<file path="config.mk">
export PLATFORM = ihp-sg13g2
export DESIGN_NAME = sound_timer_bank
export DESIGN_NICKNAME = d
export VERILOG_FILES = /design/src/rtl/sound_timer_bank.sv
export SDC_FILE = /design/constraint.sdc
export NUM_CORES = 1
export LEC_CHECK = 0
export BUFFER_PORTS_ARGS = -buffer_cell sg13g2_buf_2
export CORE_MARGIN = 20
export CORE_UTILIZATION = 55
export DETAILED_ROUTE_END_ITERATION = 12
export PLACE_DENSITY_LB_ADDON = 0.15
export SYNTH_ARGS = -nofsm -noshare
export SYNTH_HDL_FRONTEND = slang
export SYNTH_SLANG_ARGS = --single-unit
</file>
<file path="constraint.sdc">
create_clock -name CLK -period 1.36 [get_ports CLK]
set_input_delay 0.068 -clock CLK [delete_from_list [all_inputs] [get_ports CLK]]
set_output_delay 0.068 -clock CLK [all_outputs]
set_load 0.02 [all_outputs]
</file>
<file path="src/rtl/sound_timer_bank.sv">
// Bank of programmable interval timers paced by one shared prescaler tick.
// Each channel emits a one-cycle terminal pulse and, in periodic mode, a square tone.
module sound_timer_bank #(
  parameter int unsigned CHANNELS   = 4,
  parameter int unsigned WIDTH      = 10,
  parameter int unsigned PRESC_DIV  = 1000,
  parameter int unsigned PERIOD_RST = 1,
  localparam int unsigned CH_W      = (CHANNELS > 1) ? $clog2(CHANNELS) : 1
) (
  input  logic                CLK,
  input  logic                Rst,
  input  logic                EN,
  input  logic                wr_en,
  input  logic [CH_W-1:0]     wr_ch,
  input  logic [WIDTH-1:0]    wr_period,
  input  logic                wr_mode,
  input  logic [CHANNELS-1:0] start,
  input  logic [CHANNELS-1:0] stop,
  output logic [CHANNELS-1:0] Z,
  output logic [CHANNELS-1:0] tone,
  output logic [CHANNELS-1:0] busy
);

  localparam int unsigned      PS_W    = (PRESC_DIV > 1) ? $clog2(PRESC_DIV) : 1;
  localparam logic [PS_W-1:0]  PS_LAST = PS_W'(PRESC_DIV - 1);
  localparam logic [WIDTH-1:0] P_RST   = WIDTH'(PERIOD_RST);

  typedef enum logic {IDLE = 1'b0, RUN = 1'b1} state_e;

  logic [PS_W-1:0]     presc_q, presc_d;
  logic                tick;
  logic                wr_valid;
  state_e              state_q  [CHANNELS];
  state_e              state_d  [CHANNELS];
  logic [WIDTH-1:0]    count_q  [CHANNELS];
  logic [WIDTH-1:0]    count_d  [CHANNELS];
  logic [WIDTH-1:0]    period_q [CHANNELS];
  logic [WIDTH-1:0]    period_d [CHANNELS];
  logic [CHANNELS-1:0] mode_q, mode_d;
  logic [CHANNELS-1:0] tone_q, tone_d;
  logic [CHANNELS-1:0] z_q, z_d;

  always_comb begin
    tick     = EN && (presc_q == PS_LAST);
    presc_d  = presc_q;
    if (EN) begin
      presc_d = tick ? '0 : presc_q + PS_W'(1);
    end
    wr_valid = wr_en && (int'(wr_ch) < int'(CHANNELS));
    busy     = '0;

    for (int unsigned i = 0; i < CHANNELS; i++) begin
      state_d[i]  = state_q[i];
      count_d[i]  = count_q[i];
      period_d[i] = period_q[i];
      mode_d[i]   = mode_q[i];
      tone_d[i]   = tone_q[i];
      z_d[i]      = 1'b0;

      // stop beats start, and any start swallows the tick of its own cycle
      if (stop[i]) begin
        state_d[i] = IDLE;
        count_d[i] = '0;
        tone_d[i]  = 1'b0;
      end else if (start[i]) begin
        state_d[i] = RUN;
        count_d[i] = '0;
      end else if (state_q[i] == RUN && tick) begin
        if (count_q[i] == period_q[i]) begin
          z_d[i]     = 1'b1;
          count_d[i] = '0;
          if (mode_q[i]) begin
            tone_d[i] = ~tone_q[i];
          end else begin
            state_d[i] = IDLE;
          end
        end else begin
          count_d[i] = count_q[i] + WIDTH'(1);
        end
      end

      if (wr_valid && (int'(wr_ch) == int'(i))) begin
        period_d[i] = wr_period;
        mode_d[i]   = wr_mode;
      end

      busy[i] = (state_q[i] == RUN);
    end
  end

  always_ff @(posedge CLK or negedge Rst) begin
    if (!Rst) begin
      presc_q <= '0;
      mode_q  <= '0;
      tone_q  <= '0;
      z_q     <= '0;
      for (int unsigned i = 0; i < CHANNELS; i++) begin
        state_q[i]  <= IDLE;
        count_q[i]  <= '0;
        period_q[i] <= P_RST;
      end
    end else begin
      presc_q  <= presc_d;
      mode_q   <= mode_d;
      tone_q   <= tone_d;
      z_q      <= z_d;
      state_q  <= state_d;
      count_q  <= count_d;
      period_q <= period_d;
    end
  end

  assign Z    = z_q;
  assign tone = tone_q;

endmodule
</file>
# Word level (Yosys, flattened, before mapping)
# Index checks and enable logic that the tools add are counted.
[word_totals] ff_bits=106 inputBits=25 out_inout_bits=12 elab_cells=158
[op_classes] addsub=5 eq_ne=16 muxes=73 n_bitwise=4 n_reduce_logical=38
[ops] operator="$mux W10" count=17
[ops] operator="$mux W1" count=56
[ops] operator="$add A10 B1 Y10 const B" count=5
[ops] operator="$eq A10 B10 Y1" count=4
[ops] operator="$reduce_bool A2 Y1" count=12
[ops] operator="$reduce_bool A3 Y1" count=8
[ops] operator="$reduce_and A4 Y1" count=4
[ops] operator="$ne A3 B3 Y1 const B" count=4
[ops] operator="$reduce_and A3 Y1" count=4
[ops] operator="$eq A10 B10 Y1 const B" count=1
[ops] operator="$logic_and A1 B1 Y1" count=9
[ops] operator="$ne A2 B1 Y1 const B" count=4
[ops] operator="$eq A2 B2 Y1 const B" count=2
[ops] operator="$not A1 Y1" count=4
[ops] operator="$eq A2 B1 Y1 const B" count=1
[ops] operator="$logic_not A2 Y1" count=1

# Logic depth before layout (Yosys ltp)
# Gate-level depths: netlist of run 1.
[depth] ltp_word=6 mapped_depth=8 depth_no_buf=5

# Worst setup path before layout of run 1
# No wires, ideal clock.
[synth_path] path_type="reg-to-reg" from="register presc_q[5]" to="register tone_q[2] (netlist: tone[2])" setup_ns=0.122 arrival_time_ns=1.161 setup_slack_ns=0.077 stages_incl_launch_ff=9 n_path_buf=3 period_less_slack_ns=1.283 path_cell_list="dfrbpq_1 nand3_1 buf_1 or3_1 buf_1 or2_1 buf_1 nor4_1 mux2_1"
[synth_via] elab_chain_len=5
[synth_rtl] item="from (decl)" line="30" source="logic [PS_W-1:0] presc_q, presc_d;"
[synth_rtl] item="from (signal assigned)" line="103" source="presc_q <= presc_d;"
[synth_rtl] item="$eq A10 B10 Y1" line="44" source="tick = EN && (presc_q == PS_LAST);"
[synth_rtl] item="$logic_and A1 B1 Y1" line="44"
[synth_rtl] item="$logic_and A1 B1 Y1" line="68" source="end else if (state_q[i] == RUN && tick) begin"
[synth_rtl] item="$reduce_bool A2 Y1 (no source line)"
[synth_rtl] item="$reduce_and A4 Y1 (no source line)"
[synth_rtl] item="to (signal assigned)" line="105" source="tone_q <= tone_d;"
[synth_rtl] item="to (decl)" line="40" source="logic [CHANNELS-1:0] tone_q, tone_d;"
# Every way passes these cells.
# A chain may end at the register's enable or synchronous reset.

# Final worst setup path of run 1
[layout_path] from="register presc_q[0]" to="register count_q[4] (netlist name)"
[layout_via] elab_chain_len=4
[layout_rtl] item="$eq A10 B10 Y1" line="44"
[layout_rtl] item="$logic_and A1 B1 Y1" line="44"
[layout_rtl] item="$logic_and A1 B1 Y1" line="68"
[layout_rtl] item="$reduce_bool A3 Y1 (no source line)"
[layout_rtl] item="to (signal assigned)" line="108" source="count_q <= count_d;"
[layout_rtl] item="to (decl)" line="35" source="logic [WIDTH-1:0] count_q [CHANNELS];"
# Every way passes these cells.

==> results.yml, run 1 <==
cts:
  clk_latency_ns: 0.34
  clk_pin_slew_ns: 0.04
  clkSinkCount: 106
  cts.root.buffer_cell: "sg13g2_buf_4"
  numCtsBuffers: 17
  cts-htree-levels: 4
  cts_tree: "done"
  clk_path_buf_depth: 2
route:
  drc: 0
  wirelength_um: 18700
  dr.first_iter.drc_count: 274
  routed-via-count: 4670
  detail-route-antenna-nets: 0
  drtPass1Iterations: 4
  detail_route.wl_per_cell_um: 26.6
  avgViaCountPerCell: 6.64
setup_path:
  worstPathArrival_ns: 1.55
  worst_ep_required_time_ns: 1.57
  crit_top_cell: "sg13g2_buf_2"
  critical_path_buf_inv_count: 2
  crit_chain: "nand4_1, nor4_2, buf_2, a22oi_1, buf_2, or3_1, a21oi_2"
  worst_path_max_delay_cell: "sg13g2_nor4_2"
  cp_slowest_stage_delay_ns: 0.22
  endpoint_kind: "flop"
  delay_heaviest_family_cp: "simple AND/OR/NAND/NOR gates"
  r2r_setup_slack_ns: 0.02
  cp-start-kind: "flop"
  crit_fanout: 7
  path_class: "flop to flop"
finish:
  antenna_cells: 0
  multi_input_area_sq_mm: 0.00475
  area.growth.synth_to_final_pct: 12.7
  final_net_count: 724
  fraction_of_layout_cells_with_a_size_suffix_above_1_pct: 13.1
  area.sequential_sq_mm: 0.00520
  final_cells: 703
  final.fill_count: 875
synth:
  mappedNetlistNets: 630
  synth_largest_area_cell: "sg13g2_dfrbpq_1"
  yosysMostFrequentCell: "sg13g2_dfrbpq_1"
  synth_commonest_cells: "sg13g2_dfrbpq_1 (106), sg13g2_nand2_1 (61), sg13g2_nand3_1 (53)"
  synthTopCellsByArea: "sg13g2_dfrbpq_1 (50%), sg13g2_mux2_1 (7.7%), sg13g2_nand3_1 (4.6%)"
  dominantRegCellSynth: "sg13g2_dfrbpq_1"
  synth.lib_cells_used.distinct: 31
  synth_seq_cells: 106
  synth_seq_area_share_pct: 50.1
  synth_warnings: 1
  synth_top_area_share_pct: 50.1
  syn-cell-area_sq_mm: 0.0104
  syn_avg_cell_area_sq_um: 17.1
  syn-instance-count: 605
sta:
  worst_clock_skew_ns: 0.00415
  timing.final.hold_violations: 0
  fmax_mhz: 745
  rsz0062_at_grt: "yes"
  fanout_violations: 1
  tightest_slew_ns: 0.314
  fin_crit_ns: 1.34
  finalMaxSlewViolations: 0
  setup_viol_count_final: 0
  slew-limit-headroom_pct: 87.5
  final_worst_slack_ns: 0.0178
  layout_worst_path_cycle_share_pct: 98.7
  hold_ws_ns: 0.0340
placed_design:
  gp_congestion: 0.502
  pre_cts_ws_ns: -0.00752
  dp.cells: 652
  numPortBuffers: 36
  detailedPlacementHpwl_um: 14100
floorplan:
  num_tap_cells: 0
  fp-row-count: 35
  starting_density_of_the_core_pct: 57.3
  die-height_um: 177
  boundaryPins: 37
  floorplan.core_area_sq_mm: 0.0181
  die_area_sq_mm: 0.0314
  die_w_um: 177
power_and_ir_drop:
  vdd.ir_drop.worst_v: 0.00668
  cell_internal_pwr_uw: 5880
  clockPowerShare_pct: 23.1
  total_leakage_power_uw: 0.471
  seq_power_share_pct: 67.7
  comb_power_share_pct: 9.3
  net_switching_power_uw: 1220
  power.share.switching_pct: 17.2
  power.density_cell_area_mw_per_mm2: 608
global_route:
  antenna_violations_before_repair: 0
  global_route_wire_length_before_repair_um: 29700
  overflow: 0
  grt_start_max_net_pins: 17
  first_global_vias: 4621
  track_usage_pct: 8.11
run:
  max-cap-violations: 0
run_status:
  failed_checks: "fanout limit"
  status: "complete, but fails checks"
hold_path:
  min-delay-path-class: "input pin to flop"
==> power groups by stage <==
stage | clock (uW) | combinational [uW] | sequential, uW
2_1_floorplan | 0 | 403 | 4790
3_3_place_gp | 0 | 566 | 4830
3_5_place_dp | 0 | 593 | 4840
4_1_cts | 1670 | 630 | 4800
5_1_grt | 1770 | 718 | 4830
6_report | 1640 | 659 | 4810
==> cell families (layout without fill, tap and decap cells) <==
family          Yosys count  count (layout)  share of synthesized area (%)
compound gates           54              54                           5.20
simple gates            285             285                           25.6
mux                      44              44                           7.70
xor+xnor                 48              48                           6.72
buf+inv                  68             166                           4.68
flops                   106             106                           50.1
==> layout make-up <==
class,instances,area share (%)
Clock inverter,6,0.280
Clock buffer,17,3.36
Sequential cell,106,44.6
Multi-Input combinational cell,431,40.7
Timing Repair Buffer,127,10.4
Inverter,16,0.746
==> placed cells by master (no fill, tap or decap), types with 6 or more instances in the layout <==
cell / netlist / layout
sg13g2_or3_1: 7 / 7
sg13g2_buf_2: 7 / 52
sg13g2_dlygate4sd3_1: 0 / 21
sg13g2_nand4_1: 44 / 44
sg13g2_dfrbpq_1: 106 / 100
sg13g2_or2_1: 9 / 9
sg13g2_a21oi_1: 20 / 17
sg13g2_nand3_1: 53 / 53
sg13g2_buf_1: 44 / 53
sg13g2_nand2_1: 61 / 57
sg13g2_xnor2_1: 28 / 28
sg13g2_nor2_1: 35 / 35
sg13g2_and2_1: 15 / 15
sg13g2_o21ai_1: 20 / 20
sg13g2_nor3_1: 21 / 21
sg13g2_nor4_1: 11 / 8
sg13g2_buf_8: 0 / 16
sg13g2_xor2_1: 20 / 20
sg13g2_inv_1: 16 / 22
sg13g2_mux2_1: 44 / 44
sg13g2_dfrbpq_2: 0 / 6
sg13g2_and4_1: 7 / 7
sg13g2_nor2b_1: 7 / 7
==> through the flow <==
step | power (uW) | util, % | cell area [sq um] | TNS [ns]
6_report | 7100 | 64.5 | 11700 | 0
3_3_place_gp | 5400 | 59.5 | 10800 | 0
4_1_cts | 7100 | 63.9 | 11600 | 0
5_1_grt | 7320 | 64.5 | 11700 | -0.485
2_1_floorplan | 5200 | - | 10400 | 0
3_5_place_dp | 5430 | 59.5 | 10800 | -0.0139
==> metal layers <==
layer	global-route usage [%]	routed length, um	vias up
Metal3	12.3	8140	96
Metal1	-	-	2393
Metal4	0	501	0
Metal2	21.1	10100	2181
Metal5	0	0	-
==> tightest hold or removal path: cells and delay by family <==
family / cells / cell delay (ns)
and+or+nand+nor: 1 / 0.12
AOI/OAI and AO/OA: 1 / 0.08
buffers and inverters: 1 / 0.06
==> registers in the layout, summed over array words and instances (netlist names) <==
name,cells
Z,4
busy,4
count_q,40
mode_q,4
period_q,40
presc_q,10
tone,4
==> path summary, 6_finish.rpt <==
kind | start | endpoint | cells after the start
min in group asynchronous | Rst | period_q[8]$_DFFE_PN0P_ | 2
min | wr_en | period_q[0]$_DFFE_PN1P_ | 3
max in group asynchronous | Rst | Z[3]$_DFF_PN0_ | 4
min reg2reg | presc_q[2]$_DFFE_PN0P_ | presc_q[2]$_DFFE_PN0P_ | 1
max | presc_q[0]$_DFFE_PN0P_ | count_q[4]$_DFFE_PN0P_ | 7
max reg2reg | presc_q[0]$_DFFE_PN0P_ | count_q[4]$_DFFE_PN0P_ | 7
==> timing repair <==
action                                  CTS  global route
endpoints found under the setup margin   12            26
hold buffers                             21             0
setup buffers                             2             7
gates resized for setup                   3            21
pin swaps                                 1            17
hold endpoints to repair                 60             0
Note: power is estimated with default switching activity, not from simulation.
==> inputs of run 2 (changes only) <==
SETUP_SLACK_MARGIN = 0.3   (was default)
==> run 2 against run 1 <==
The run ends with fanout limit, setup timing unresolved. Non-clock buffer count is 82 higher. Via count rose by 13%. Worst setup slack worse by 0.043 ns. Largest power group unchanged. Wire length up 16%. Final cell count is 13% higher. Sequential cell count unchanged. Highest routed layer unchanged. Final area rose by 11%. Sequential power about the same. Clock-buffer cell count rose by 9. Critical path type unchanged. Power rose by 4.5%. Maximum frequency is 3.1% lower.
==> results.yml, run 2 (synthesis results as in run 1) <==
setup_path:
  crit_fanout: 2
  crit_chain: "nand4_1, buf_1, buf_1, buf_1, buf_1, buf_1, buf_1, buf_1, buf_1, buf_1, buf_2, buf_2, nor3_2, a21o_1"
  path_class: "flop to flop"
  worst_ep_required_time_ns: 1.59
  reg2reg_to: "presc_q[3]$_DFFE_PN0P_"
  reg2regPathDepth: 14
  worst_path_max_delay_cell: "sg13g2_dfrbpq_2"
  setup.worst_path.start: "presc_q[2]$_DFFE_PN0P_"
  worstSetupEndpoint: "presc_q[3]$_DFFE_PN0P_"
  worstPathArrival_ns: 1.61
  cp-start-kind: "flop"
  crit_top_cell: "sg13g2_buf_1"
  r2r-start: "presc_q[2]$_DFFE_PN0P_"
  endpoint_kind: "flop"
  cp_slowest_stage_delay_ns: 0.19
  r2r_setup_slack_ns: -0.03
power_and_ir_drop:
  total_leakage_power_uw: 0.417
  vdd.ir_drop.worst_v: 0.00607
  power.density_cell_area_mw_per_mm2: 571
route:
  routed-via-count: 5266
  detail_route.wl_per_cell_um: 27.4
  wirelength_um: 21700
  detail-route-antenna-nets: 0
  drc: 0
  avgViaCountPerCell: 6.63
  dr.first_iter.drc_count: 334
  drtPass1Iterations: 4
cts:
  cts-htree-levels: 4
  numCtsBuffers: 17
  cts_tree: "done"
  clkSinkCount: 106
  clk_latency_ns: 0.34
  clk_path_buf_depth: 2
  clk_pin_slew_ns: 0.04
  cts.root.buffer_cell: "sg13g2_buf_4"
sta:
  final_worst_slack_ns: -0.0257
  fmax_mhz: 722
  slew-limit-headroom_pct: 83.5
  tightest_slew_ns: 0.414
  setup_viol_count_final: 1
  fanout_violations: 1
  layout_worst_path_cycle_share_pct: 102
  worst_clock_skew_ns: 0.00753
  finalMaxSlewViolations: 0
  timing.final.hold_violations: 0
  rsz0062_at_grt: "yes"
  fin_crit_ns: 1.39
floorplan:
  die_area_sq_mm: 0.0314
  die_w_um: 177
  floorplan.core_area_sq_mm: 0.0181
  die-height_um: 177
  boundaryPins: 37
  starting_density_of_the_core_pct: 57.3
  fp-row-count: 35
  num_tap_cells: 0
placed_design:
  numPortBuffers: 36
  pre_cts_ws_ns: 0.00649
  detailed_place.area_sq_mm: 0.0110
  gp_congestion: 0.511
  detailedPlacementHpwl_um: 14500
finish:
  reg_top3: "count_q (40), period_q (40), presc_q (10)"
  layout_commonest_cell: "sg13g2_buf_1"
  fraction_of_layout_cells_with_a_size_suffix_above_1_pct: 24.8
  antenna_cells: 0
  final_net_count: 806
  postLayoutCellArea_sq_mm: 0.0130
  final.fill_count: 767
  layout_common_cells: "sg13g2_buf_1 (108), sg13g2_dfrbpq_1 (68), sg13g2_buf_2 (61), sg13g2_nand3_1 (53), sg13g2_nand2_1 (46)"
  area.growth.synth_to_final_pct: 25.5
global_route:
  global_route_wire_length_before_repair_um: 32600
  track_usage_pct: 9.03
  overflow: 0
  first_global_vias: 4923
  grt_start_max_net_pins: 17
  antenna_violations_before_repair: 0
run:
  max-cap-violations: 0
hold_path:
  min-delay-path-class: "input pin to flop"
  beginning_of_the_worst_hold_path: "wr_ch[0]"
run_status:
  failed_checks: "fanout limit, setup timing"
  status: "complete, but fails checks"
[run 2: per-layer routing]
metal | part of all wire [%] | wire [um] | GRT usage (%) | up-vias
Metal4 | 5.3 | 1150 | 0 | 0
Metal5 | 0 | 0 | 0 | -
Metal3 | 40 | 8710 | 13.1 | 227
Metal1 | - | - | - | 2579
Metal2 | 55 | 11900 | 24.4 | 2460
[run 2: timing repair]
action	4_1_cts	5_1_grt
resized for setup	75	58
hold buffers	20	1
setup endpoints to repair	57	59
pin swaps	51	42
setup buffers	46	29
endpoints found under the hold margin	59	2
[run 2: area by class of cell]
cell class                 count  area (sq um)  area share [%]
inverter                      16          87.1           0.670
clock buffer                  26           457            3.52
multi-input combinational    431          4940            38.0
timing repair buffer         209          2220            17.1
sequential                   106          5260            40.5
clock inverter                 6          32.7           0.251
[run 2: worst max-delay path, delay by kind of cell, from the launching register on]
kind | cells | cell delay [ns]
buf+inv | 11 | 0.79
simple gates | 2 | 0.21
flops | 1 | 0.19
compound gates | 1 | 0.08
[run 2: worst min path at each step]
stage / slack [ns] / endpoint / cells after the start
2_1_floorplan: 0.12 / busy[3]$_DFFE_PN0P_ / 1
3_3_place_gp: 0.21 / busy[3]$_DFFE_PN0P_ / 2
3_5_place_dp: 0.22 / busy[3]$_DFFE_PN0P_ / 2
4_1_cts: -0.14 / busy[3]$_DFFE_PN0P_ / 2
5_1_grt: 0.01 / period_q[20]$_DFFE_PN1P_ / 3
6_report: 0.02 / period_q[20]$_DFFE_PN1P_ / 3
[run 2: power breakdown]
part,switching [uW],total [uW],internal (uW)
combinational,407,857,450
sequential,157,4800,4640
clock,788,1760,976
total,1350,7420,6070
[run 2: through the flow]
step | setup TNS (ns) | util, % | hold WS [ns] | instances | power [uW]
3_3_place_gp | 0 | 60.7 | 0.214 | 666 | 5440
3_5_place_dp | 0 | 60.7 | 0.218 | 666 | 5470
4_1_cts | 0 | 69.0 | -0.142 | 764 | 7320
2_1_floorplan | 0 | - | 0.124 | 605 | 5200
6_report | -0.0257 | 71.8 | 0.0228 | 794 | 7420
5_1_grt | -0.309 | 71.8 | 0.0131 | 794 | 7640
